### src/rtl/mem_arb_pkg.sv
// Shared types and defaults for the mem_arbiter block.
// Arbitration mode is selected by MEM_ARB_FIXED_PRIO_EN (see rr_arbiter / mem_arbiter).
package mem_arb_pkg;

  localparam int unsigned ADDR_W_DEFAULT = 4;
  localparam int unsigned DATA_W_DEFAULT = 8;
  localparam int unsigned NUM_REQ_DEFAULT = 2;
  localparam int unsigned NUM_REQ_MAX = 4;

  typedef enum logic [1:0] {
    IDLE,
    ISSUE,
    RDWAIT,
    RESP
  } state_e;

  // Sized for the largest supported requester count so one type serves every build.
  typedef logic [$clog2(NUM_REQ_MAX)-1:0] owner_t;

endpackage

### src/rtl/mem_arb_if.sv
// Requester and memory-side signal bundle for mem_arbiter.
// slave = arbiter side; master = environment side (requesters plus the memory).
interface mem_arb_if #(
  parameter int unsigned NUM_REQ = 2,
  parameter int unsigned ADDR_W  = 4,
  parameter int unsigned DATA_W  = 8
);

  logic [NUM_REQ-1:0]        req_valid;
  logic [NUM_REQ-1:0]        req_ready;
  logic [NUM_REQ-1:0]        req_we;
  logic [NUM_REQ*ADDR_W-1:0] req_addr;
  logic [NUM_REQ*DATA_W-1:0] req_wdata;
  logic [NUM_REQ-1:0]        rsp_valid;
  logic [DATA_W-1:0]         rsp_rdata;
  logic [ADDR_W-1:0]         addr;
  logic                      wr_en;
  logic                      rd_en;
  logic [DATA_W-1:0]         wdata;
  logic [DATA_W-1:0]         rdata;
  logic                      busy;

  modport slave (
    input  req_valid, req_we, req_addr, req_wdata, rdata,
    output req_ready, rsp_valid, rsp_rdata, addr, wr_en, rd_en, wdata, busy
  );

  modport master (
    output req_valid, req_we, req_addr, req_wdata, rdata,
    input  req_ready, rsp_valid, rsp_rdata, addr, wr_en, rd_en, wdata, busy
  );

endinterface

### src/rtl/rr_arbiter.sv
// Combinational one-hot grant. Round-robin from last_grant_i+1 by default;
// MEM_ARB_FIXED_PRIO_EN selects fixed priority (lowest index wins, no pointer input).
module rr_arbiter
  import mem_arb_pkg::*;
#(
  parameter int unsigned NUM_REQ = 2
) (
  input  logic [NUM_REQ-1:0] req_i,
`ifndef MEM_ARB_FIXED_PRIO_EN
  input  owner_t             last_grant_i,
`endif
  output logic [NUM_REQ-1:0] gnt_o
);

  logic found;

`ifdef MEM_ARB_FIXED_PRIO_EN
  always_comb begin
    gnt_o = '0;
    found = 1'b0;
    for (int unsigned i = 0; i < NUM_REQ; i++) begin
      if (!found && req_i[i]) begin
        gnt_o[i] = 1'b1;
        found    = 1'b1;
      end
    end
  end
`else
  // Visit candidates in order last+1, last+2, ... wrapping modulo NUM_REQ.
  always_comb begin
    gnt_o = '0;
    found = 1'b0;
    for (int unsigned k = 0; k < NUM_REQ; k++) begin
      for (int unsigned i = 0; i < NUM_REQ; i++) begin
        if (!found && req_i[i] && ((32'(last_grant_i) + 32'd1 + k) % NUM_REQ) == i) begin
          gnt_o[i] = 1'b1;
          found    = 1'b1;
        end
      end
    end
  end
`endif

endmodule

### src/rtl/mem_arbiter.sv
// Shares a single-port memory among NUM_REQ valid/ready requesters, one operation in flight.
// Define MEM_ARB_FIXED_PRIO_EN for fixed priority; default build is round-robin.
module mem_arbiter
  import mem_arb_pkg::*;
#(
  parameter int unsigned NUM_REQ = NUM_REQ_DEFAULT,
  parameter int unsigned ADDR_W  = ADDR_W_DEFAULT,
  parameter int unsigned DATA_W  = DATA_W_DEFAULT
) (
  input logic       clk,
  input logic       reset,
  mem_arb_if.slave  bus
);

  state_e              state_q, state_d;
  owner_t              owner_q, owner_d;
  logic [ADDR_W-1:0]   addr_q, addr_d;
  logic [DATA_W-1:0]   wdata_q, wdata_d;
  logic                wr_en_q, wr_en_d;
  logic                rd_en_q, rd_en_d;
  logic [NUM_REQ-1:0]  rsp_valid_q, rsp_valid_d;
  logic [DATA_W-1:0]   rsp_rdata_q, rsp_rdata_d;

  logic [NUM_REQ-1:0]  gnt;
  owner_t              gnt_idx;
  logic [ADDR_W-1:0]   gnt_addr;
  logic [DATA_W-1:0]   gnt_wdata;
  logic                gnt_we;
  logic [NUM_REQ-1:0]  owner_oh;

`ifndef MEM_ARB_FIXED_PRIO_EN
  owner_t              last_grant_q, last_grant_d;
`endif

  rr_arbiter #(
    .NUM_REQ (NUM_REQ)
  ) u_rr_arbiter (
    .req_i        (bus.req_valid),
`ifndef MEM_ARB_FIXED_PRIO_EN
    .last_grant_i (last_grant_q),
`endif
    .gnt_o        (gnt)
  );

  // Select the winner's request fields from the flattened buses.
  always_comb begin
    gnt_idx   = '0;
    gnt_addr  = '0;
    gnt_wdata = '0;
    gnt_we    = 1'b0;
    for (int unsigned i = 0; i < NUM_REQ; i++) begin
      if (gnt[i]) begin
        gnt_idx   = owner_t'(i);
        gnt_addr  = bus.req_addr[i*ADDR_W +: ADDR_W];
        gnt_wdata = bus.req_wdata[i*DATA_W +: DATA_W];
        gnt_we    = bus.req_we[i];
      end
    end
  end

  always_comb begin
    owner_oh = '0;
    for (int unsigned i = 0; i < NUM_REQ; i++) begin
      owner_oh[i] = (owner_q == owner_t'(i));
    end
  end

  always_comb begin
    state_d     = state_q;
    owner_d     = owner_q;
    addr_d      = addr_q;
    wdata_d     = wdata_q;
    wr_en_d     = 1'b0;
    rd_en_d     = 1'b0;
    rsp_valid_d = '0;
    rsp_rdata_d = rsp_rdata_q;
`ifndef MEM_ARB_FIXED_PRIO_EN
    last_grant_d = last_grant_q;
`endif
    case (state_q)
      IDLE: begin
        // The memory-side address/data registers double as the request latch.
        if (|gnt) begin
          owner_d = gnt_idx;
          addr_d  = gnt_addr;
          wdata_d = gnt_wdata;
          wr_en_d = gnt_we;
          rd_en_d = !gnt_we;
          state_d = ISSUE;
        end
      end
      ISSUE: begin
        if (wr_en_q) begin
          rsp_valid_d = owner_oh;
          state_d     = RESP;
        end else begin
          state_d = RDWAIT;
        end
      end
      RDWAIT: begin
        rsp_rdata_d = bus.rdata;
        rsp_valid_d = owner_oh;
        state_d     = RESP;
      end
      RESP: begin
`ifndef MEM_ARB_FIXED_PRIO_EN
        last_grant_d = owner_q;
`endif
        state_d = IDLE;
      end
      default: state_d = IDLE;
    endcase
  end

  always_ff @(posedge clk) begin
    if (reset) begin
      state_q     <= IDLE;
      owner_q     <= '0;
      addr_q      <= '0;
      wdata_q     <= '0;
      wr_en_q     <= 1'b0;
      rd_en_q     <= 1'b0;
      rsp_valid_q <= '0;
      rsp_rdata_q <= '0;
    end else begin
      state_q     <= state_d;
      owner_q     <= owner_d;
      addr_q      <= addr_d;
      wdata_q     <= wdata_d;
      wr_en_q     <= wr_en_d;
      rd_en_q     <= rd_en_d;
      rsp_valid_q <= rsp_valid_d;
      rsp_rdata_q <= rsp_rdata_d;
    end
  end

`ifndef MEM_ARB_FIXED_PRIO_EN
  // Reset to the top index so requester 0 is searched first.
  always_ff @(posedge clk) begin
    if (reset) begin
      last_grant_q <= owner_t'(NUM_REQ - 1);
    end else begin
      last_grant_q <= last_grant_d;
    end
  end
`endif

  assign bus.req_ready = (state_q == IDLE) ? gnt : '0;
  assign bus.rsp_valid = rsp_valid_q;
  assign bus.rsp_rdata = rsp_rdata_q;
  assign bus.addr      = addr_q;
  assign bus.wdata     = wdata_q;
  assign bus.wr_en     = wr_en_q;
  assign bus.rd_en     = rd_en_q;
  assign bus.busy      = (state_q != IDLE);

endmodule
### src/flat_wrapper.sv
// flat-port wrapper written by rule: the top's interface ports become plain ports
module mem_arbiter_flat import mem_arb_pkg::*;
#(
  parameter int unsigned NUM_REQ = NUM_REQ_DEFAULT,
  parameter int unsigned ADDR_W  = ADDR_W_DEFAULT,
  parameter int unsigned DATA_W  = DATA_W_DEFAULT
)
  (clk, reset, bus_req_valid, bus_req_we, bus_req_addr, bus_req_wdata, bus_rdata, bus_req_ready, bus_rsp_valid, bus_rsp_rdata, bus_addr, bus_wr_en, bus_rd_en, bus_wdata, bus_busy);
  mem_arb_if #(.NUM_REQ(NUM_REQ), .ADDR_W(ADDR_W), .DATA_W(DATA_W)) bus_i ();
  input logic clk;
  input logic reset;
  input wire logic [$bits(bus_i.req_valid)-1:0] bus_req_valid;
  input wire logic [$bits(bus_i.req_we)-1:0] bus_req_we;
  input wire logic [$bits(bus_i.req_addr)-1:0] bus_req_addr;
  input wire logic [$bits(bus_i.req_wdata)-1:0] bus_req_wdata;
  input wire logic [$bits(bus_i.rdata)-1:0] bus_rdata;
  output wire logic [$bits(bus_i.req_ready)-1:0] bus_req_ready;
  output wire logic [$bits(bus_i.rsp_valid)-1:0] bus_rsp_valid;
  output wire logic [$bits(bus_i.rsp_rdata)-1:0] bus_rsp_rdata;
  output wire logic [$bits(bus_i.addr)-1:0] bus_addr;
  output wire logic [$bits(bus_i.wr_en)-1:0] bus_wr_en;
  output wire logic [$bits(bus_i.rd_en)-1:0] bus_rd_en;
  output wire logic [$bits(bus_i.wdata)-1:0] bus_wdata;
  output wire logic [$bits(bus_i.busy)-1:0] bus_busy;
  assign bus_i.req_valid = bus_req_valid;
  assign bus_i.req_we = bus_req_we;
  assign bus_i.req_addr = bus_req_addr;
  assign bus_i.req_wdata = bus_req_wdata;
  assign bus_i.rdata = bus_rdata;
  assign bus_req_ready = bus_i.req_ready;
  assign bus_rsp_valid = bus_i.rsp_valid;
  assign bus_rsp_rdata = bus_i.rsp_rdata;
  assign bus_addr = bus_i.addr;
  assign bus_wr_en = bus_i.wr_en;
  assign bus_rd_en = bus_i.rd_en;
  assign bus_wdata = bus_i.wdata;
  assign bus_busy = bus_i.busy;
  mem_arbiter #(.NUM_REQ(NUM_REQ), .ADDR_W(ADDR_W), .DATA_W(DATA_W)) u_core (.clk(clk), .reset(reset), .bus(bus_i));
endmodule
### config.mk
export PLATFORM = ihp-sg13g2
export DESIGN_NAME = mem_arbiter_flat
export DESIGN_NICKNAME = d
export VERILOG_FILES = /design/src/rtl/mem_arb_pkg.sv /design/src/rtl/mem_arb_if.sv /design/src/rtl/rr_arbiter.sv /design/src/rtl/mem_arbiter.sv /design/src/flat_wrapper.sv
export SDC_FILE = /design/constraint.sdc
export NUM_CORES = 1
export LEC_CHECK = 0
export ABC_AREA = 1
export ABC_CLOCK_PERIOD_IN_PS = 1900
export BUFFER_PORTS_ARGS = -buffer_cell sg13g2_buf_2
export CAP_MARGIN = 40
export CELL_PAD_IN_SITES_DETAIL_PLACEMENT = 1
export CELL_PAD_IN_SITES_GLOBAL_PLACEMENT = 2
export CORE_ASPECT_RATIO = 0.75
export CORE_UTILIZATION = 31
export CTS_CLUSTER_SIZE = 4
export DETAILED_ROUTE_END_ITERATION = 8
export GPL_ROUTABILITY_DRIVEN = 0
export PLACE_DENSITY = 0.87
export SLEW_MARGIN = 20
export SYNTH_ARGS = -nofsm -noshare
export SYNTH_HDL_FRONTEND = slang
export SYNTH_SLANG_ARGS = --single-unit
### constraint.sdc
create_clock -name clk -period 1.9 [get_ports clk]
set_input_delay 0.38 -clock clk [delete_from_list [all_inputs] [get_ports clk]]
set_output_delay 0.38 -clock clk [all_outputs]
set_load 0.02 [all_outputs]
== Word level (Yosys, flattened, before mapping) ==
Cells that the tools add are included.
W data, S select, Z words.
Word-level totals
  flip-flop bits (word level): 28
  input port bits: 38
  output and inout bits: 27
Cells by class
  $add $sub $neg: 2
  eq/ne operators: 5
  mux-type cells: 19
  bitwise gates (word level): 2
  reduce and logical (&&, ||, !) cells: 19
Operators with widths (count)
  $logic_not A32 Y1: 2
  $mux W8: 2
  $mux W1: 10
  $mux W4: 2
  $pmux W2 S4: 1
  $logic_and A1 B1 Y1: 7
  $mux W2: 3
  $eq A2 B2 Y1 const B: 2
  $logic_not A1 Y1: 4
  $logic_not A2 Y1: 2
  $pmux W2 S2: 1
  $reduce_or A3 Y1: 1
  $add A1 B1 Y1 const B: 2
  $eq A2 B1 Y1 const B: 1
  $ne A2 B1 Y1 const B: 1
  $not A1 Y1: 2
  $reduce_and A2 Y1: 1
  $reduce_bool A2 Y1: 1
  $reduce_or A2 Y1: 1
  $eq A1 B1 Y1 const B: 1

== Longest topological paths before layout ==
  depth in word-level cells: 19
  gate-level depth with buffers: 8
  gate-level depth less buffers: 7

== Cells and area by module ==
From an unflattened synthesis, not the netlist that was laid out.
Second synthesis, totals
  cell total of the unflattened synthesis: 201
  area, all modules: 2868.6 µm²
By module, submodules not included
  mem_arbiter: instances 1, cells an instance 196, area each 2814.1 µm², seq. area each 1371.7 µm²
  rr_arbiter: instances 1, cells an instance 5, area each 54.4 µm², seq. area each 0.0 µm²

== Least setup slack after synthesis ==
OpenSTA, ideal clock, no wires.
  path type: input to output
  from: in bus_req_valid[0]
  to: out bus_req_ready[1]
  arrival time: 0.682 ns
  path slack: 0.838 ns
  stages: 3
  path buffers: 0
  cells stage by stage: nand2_1 > nand3_1 > inv_2
On the way
  longest elaborated chain between the ends: 15
  elaborated cells on any way between the ends: 16
Ends and longest elaborated chain
  start, declared: line flat_wrapper.sv:12  | input wire logic [$bits(bus_i.req_valid)-1:0] bus_req_valid;
  $logic_and A1 B1 Y1: line rr_arbiter.sv:35  | if (!found && req_i[i] && ((32'(last_grant_i) + 32'd1 + k) % NUM_REQ) == i) begin
  $mux W1: line rr_arbiter.sv:35
  $logic_not A1 Y1: line rr_arbiter.sv:35
  $logic_and A1 B1 Y1 (2 in a row): line rr_arbiter.sv:35
  $mux W1: line rr_arbiter.sv:35
  $logic_not A1 Y1: line rr_arbiter.sv:35
  $logic_and A1 B1 Y1 (2 in a row): line rr_arbiter.sv:35
  $mux W1: line rr_arbiter.sv:35
  $logic_not A1 Y1: line rr_arbiter.sv:35
  $logic_and A1 B1 Y1 (2 in a row): line rr_arbiter.sv:35
  $mux W1 *: line rr_arbiter.sv:35
  $mux W2 *: line mem_arbiter.sv:148  | assign bus.req_ready = (state_q == IDLE) ? gnt : '0;
  end, declared: line flat_wrapper.sv:17  | output wire logic [$bits(bus_i.req_ready)-1:0] bus_req_ready;
Mark *: on every way between the ends. The rest lies on a longest branch, timed or not.

== Worst setup path in the final report ==
  from: reg u_core.state_q[0]
  to: out bus_req_ready[0]
On the way
  longest elaborated chain between the ends: 2
Ends and longest elaborated chain
  start, declared: line mem_arbiter.sv:15  | state_e state_q, state_d;
  start signal, assigned: line mem_arbiter.sv:126  | state_q <= state_d;
  $logic_not A2 Y1: line mem_arbiter.sv:148
  $mux W2: line mem_arbiter.sv:148
Every way passes these cells.

==> run metrics <==
vias 1,369; Core Box Area 0.008092 mm²; GR Overflow Total 0; synthesized area 0.002693 mm²; Internal Pwr Total 0.001090 W; Die Area 0.01650 mm²; First DRT Iteration DRCs 56; largest net degree at the start of global routing 9; CTS clk-pin slew, worst paths 50 ps; die height 115.7 µm; FF+latch count, synth 28; Final Hold Viols 0; drt first pass iters 4; GR Util All Layers 5.481%; vias in the first global route 1,525; Top-Level Pins 65; hpwl dp 5.423 mm; Core Rows 20; crit end category output port; clock tree buffer depth 2; Remaining DRCs 0; # fillers 625; CP required 1520 ps; layout cell share with drive strength beyond 1 32.18%; endpoints failing setup 0; CTS tree done; Leakage 270.3 nW; GR peak layer Metal2; outcome complete, no violations; Clock Skew 6.755 ps; VDD IR max 4.097 mV; Hold Slack 283.1 ps; crit path max fanout 7; Post-Synthesis Cells 191; H-tree depth 2; maxcap violations 0; nets 329; Tap Count 0; Synth area leaders dfrbpq_1, nand2_1, nor2_2; fmax 702.1 MHz; max-fanout violation count 0; # Post-CTS Setup Buffers 0; post-route ant nets 0; vias per cell 4.737; GR Metal4 Demand/Resource 0%; CP arrival 1040 ps; Seq pwr share 64.0%; share of the synthesized area in the top cell type 50.94%; syn_area_per_cell 14.10 µm²; commonest non-fill, non-tap cell in the layout buf_2; Metal2 usage 13.80%; Worst-Margin Slew 300.5 ps; initial antenna violation count 0; NetSw 0.0003217 W; die width 142.6 µm; total CTS buffers 5; HP Class reg2reg; RSZ-0062 raised after global routing false; relative max-transition margin 88.02%; # hold bufs at CTS 0; Gate power share 20.5%; nature of the critical path startpoint flip-flop; TNS Setup 0 ps; CTS root buf buf_4; Clock Sink Count 28; most frequent cells in the layout buf_2, nand2_1, dfrbpq_1, tiehi, inv_1; Worst-Skew Late Latency 200 ps; global-route wire length before repair 10.03 mm; Routed WL 6.406 mm; Layout area overhead 31.33%; Yosys top cell by area dfrbpq_1; Critical Setup Path Class reg2out; fin crit period 1424 ps; PostCTS Resize Cnt 0; clock power share 15.5%; synth unique cells 18; fin. max-slew vios 0; Pwr per Cell Area 399.2 mW/mm²; Ys Warns 1; post-layout utilization of the core 43.70%; drt wl/cell 22.17 µm; IO Port Bufs 64; initial core utilization 33.27%; Antenna Diode Count 0; sequential-to-total area share from yosys stat 50.94%; Metal3 usage 8.612%; fin crit share 74.96%; Net Sw Frac 22.79%
cell usage after synthesis:
cell       n
o21ai_1   10
nor3_1     3
nand2b_1   1
and3_1     1
tiehi      1
buf_1      5
dfrbpq_1  28
inv_2      2
a21oi_1   12
nor2b_1    2
nand2_1   53
nand3_1   15
nor2_1     7
inv_1     26
buf_8      1
buf_2      2
nor2_2    21
nor2b_2    1
final timing paths:
check | from | cells after the start | slack (ps) | endpoint
max | u_core.state_q[0] | 4 | 480 | bus_req_ready[0]
min reg2reg | u_core.owner_q[0] | 1 | 280 | u_core.bus.rsp_valid[0]
max reg2reg | u_core.state_q[0] | 7 | 650 | u_core.bus.wdata[3]
min | u_core.owner_q[0] | 1 | 280 | u_core.bus.rsp_valid[0]
area by class of cell:
type / instances / area (µm²) / area share (%)
timing repair buffer: 74 / 653.2 / 18.47
tie: 28 / 203.2 / 5.747
clock buffer: 5 / 72.58 / 2.052
multi-input combinational: 126 / 1080 / 30.53
sequential: 28 / 1372 / 38.79
inverter: 28 / 156.0 / 4.413
per-layer routing:
layer	routed length, µm	share of wire, %	up-vias
Metal5	0	0	-
Metal4	22	0.34	0
Metal3	2761	43	7
Metal2	3622	57	584
Metal1	-	-	778
cells by family after synthesis:
group	share of synthesized area [%]
other	0.2695
buffers and inverters	8.693
and+or+nand+nor	32.68
AOI/OAI and AO/OA	7.412
DFF	50.94
power by group through the flow:
stage	Sequential, W	Clock, W	Combinational, W
detailed placement	0.000915	0	0.000295
CTS	0.000904	0.000228	0.000296
global route	0.000908	0.000250	0.000324
global placement	0.000913	0	0.000291
floorplan	0.000944	0	0.000150
finish	0.000903	0.000219	0.000290
critical path, cell delays in order, from the launching register on:
cell	delay (ps)
dfrbpq_1	220
nor2_2	130
nand3_1	280
inv_2	90
buf_2	120
state kept, by name (all words and copies together), names as in the netlist:
| name | count |
|---|---|
| u_core.bus.wdata | 8 |
| u_core.bus.rsp_valid | 2 |
| u_core.bus.wr_en | 1 |
| u_core.last_grant_q | 1 |
| u_core.state_q | 2 |
| u_core.bus.rsp_rdata | 8 |
| u_core.bus.addr | 4 |
| u_core.owner_q | 1 |
| u_core.bus.rd_en | 1 |
per-stage QoR:
step | setup WS, ps | area (µm²) | cells | total power, W
floorplan | 837.7 | 2889 | 218 | 0.001093
detailed placement | 460.7 | 3464 | 284 | 0.001210
global placement | 524.1 | 3464 | 284 | 0.001204
CTS | 473.7 | 3536 | 289 | 0.001429
global route | 383.9 | 3536 | 289 | 0.001483
finish | 475.7 | 3536 | 289 | 0.001412
(Power assumes the default switching activity.)
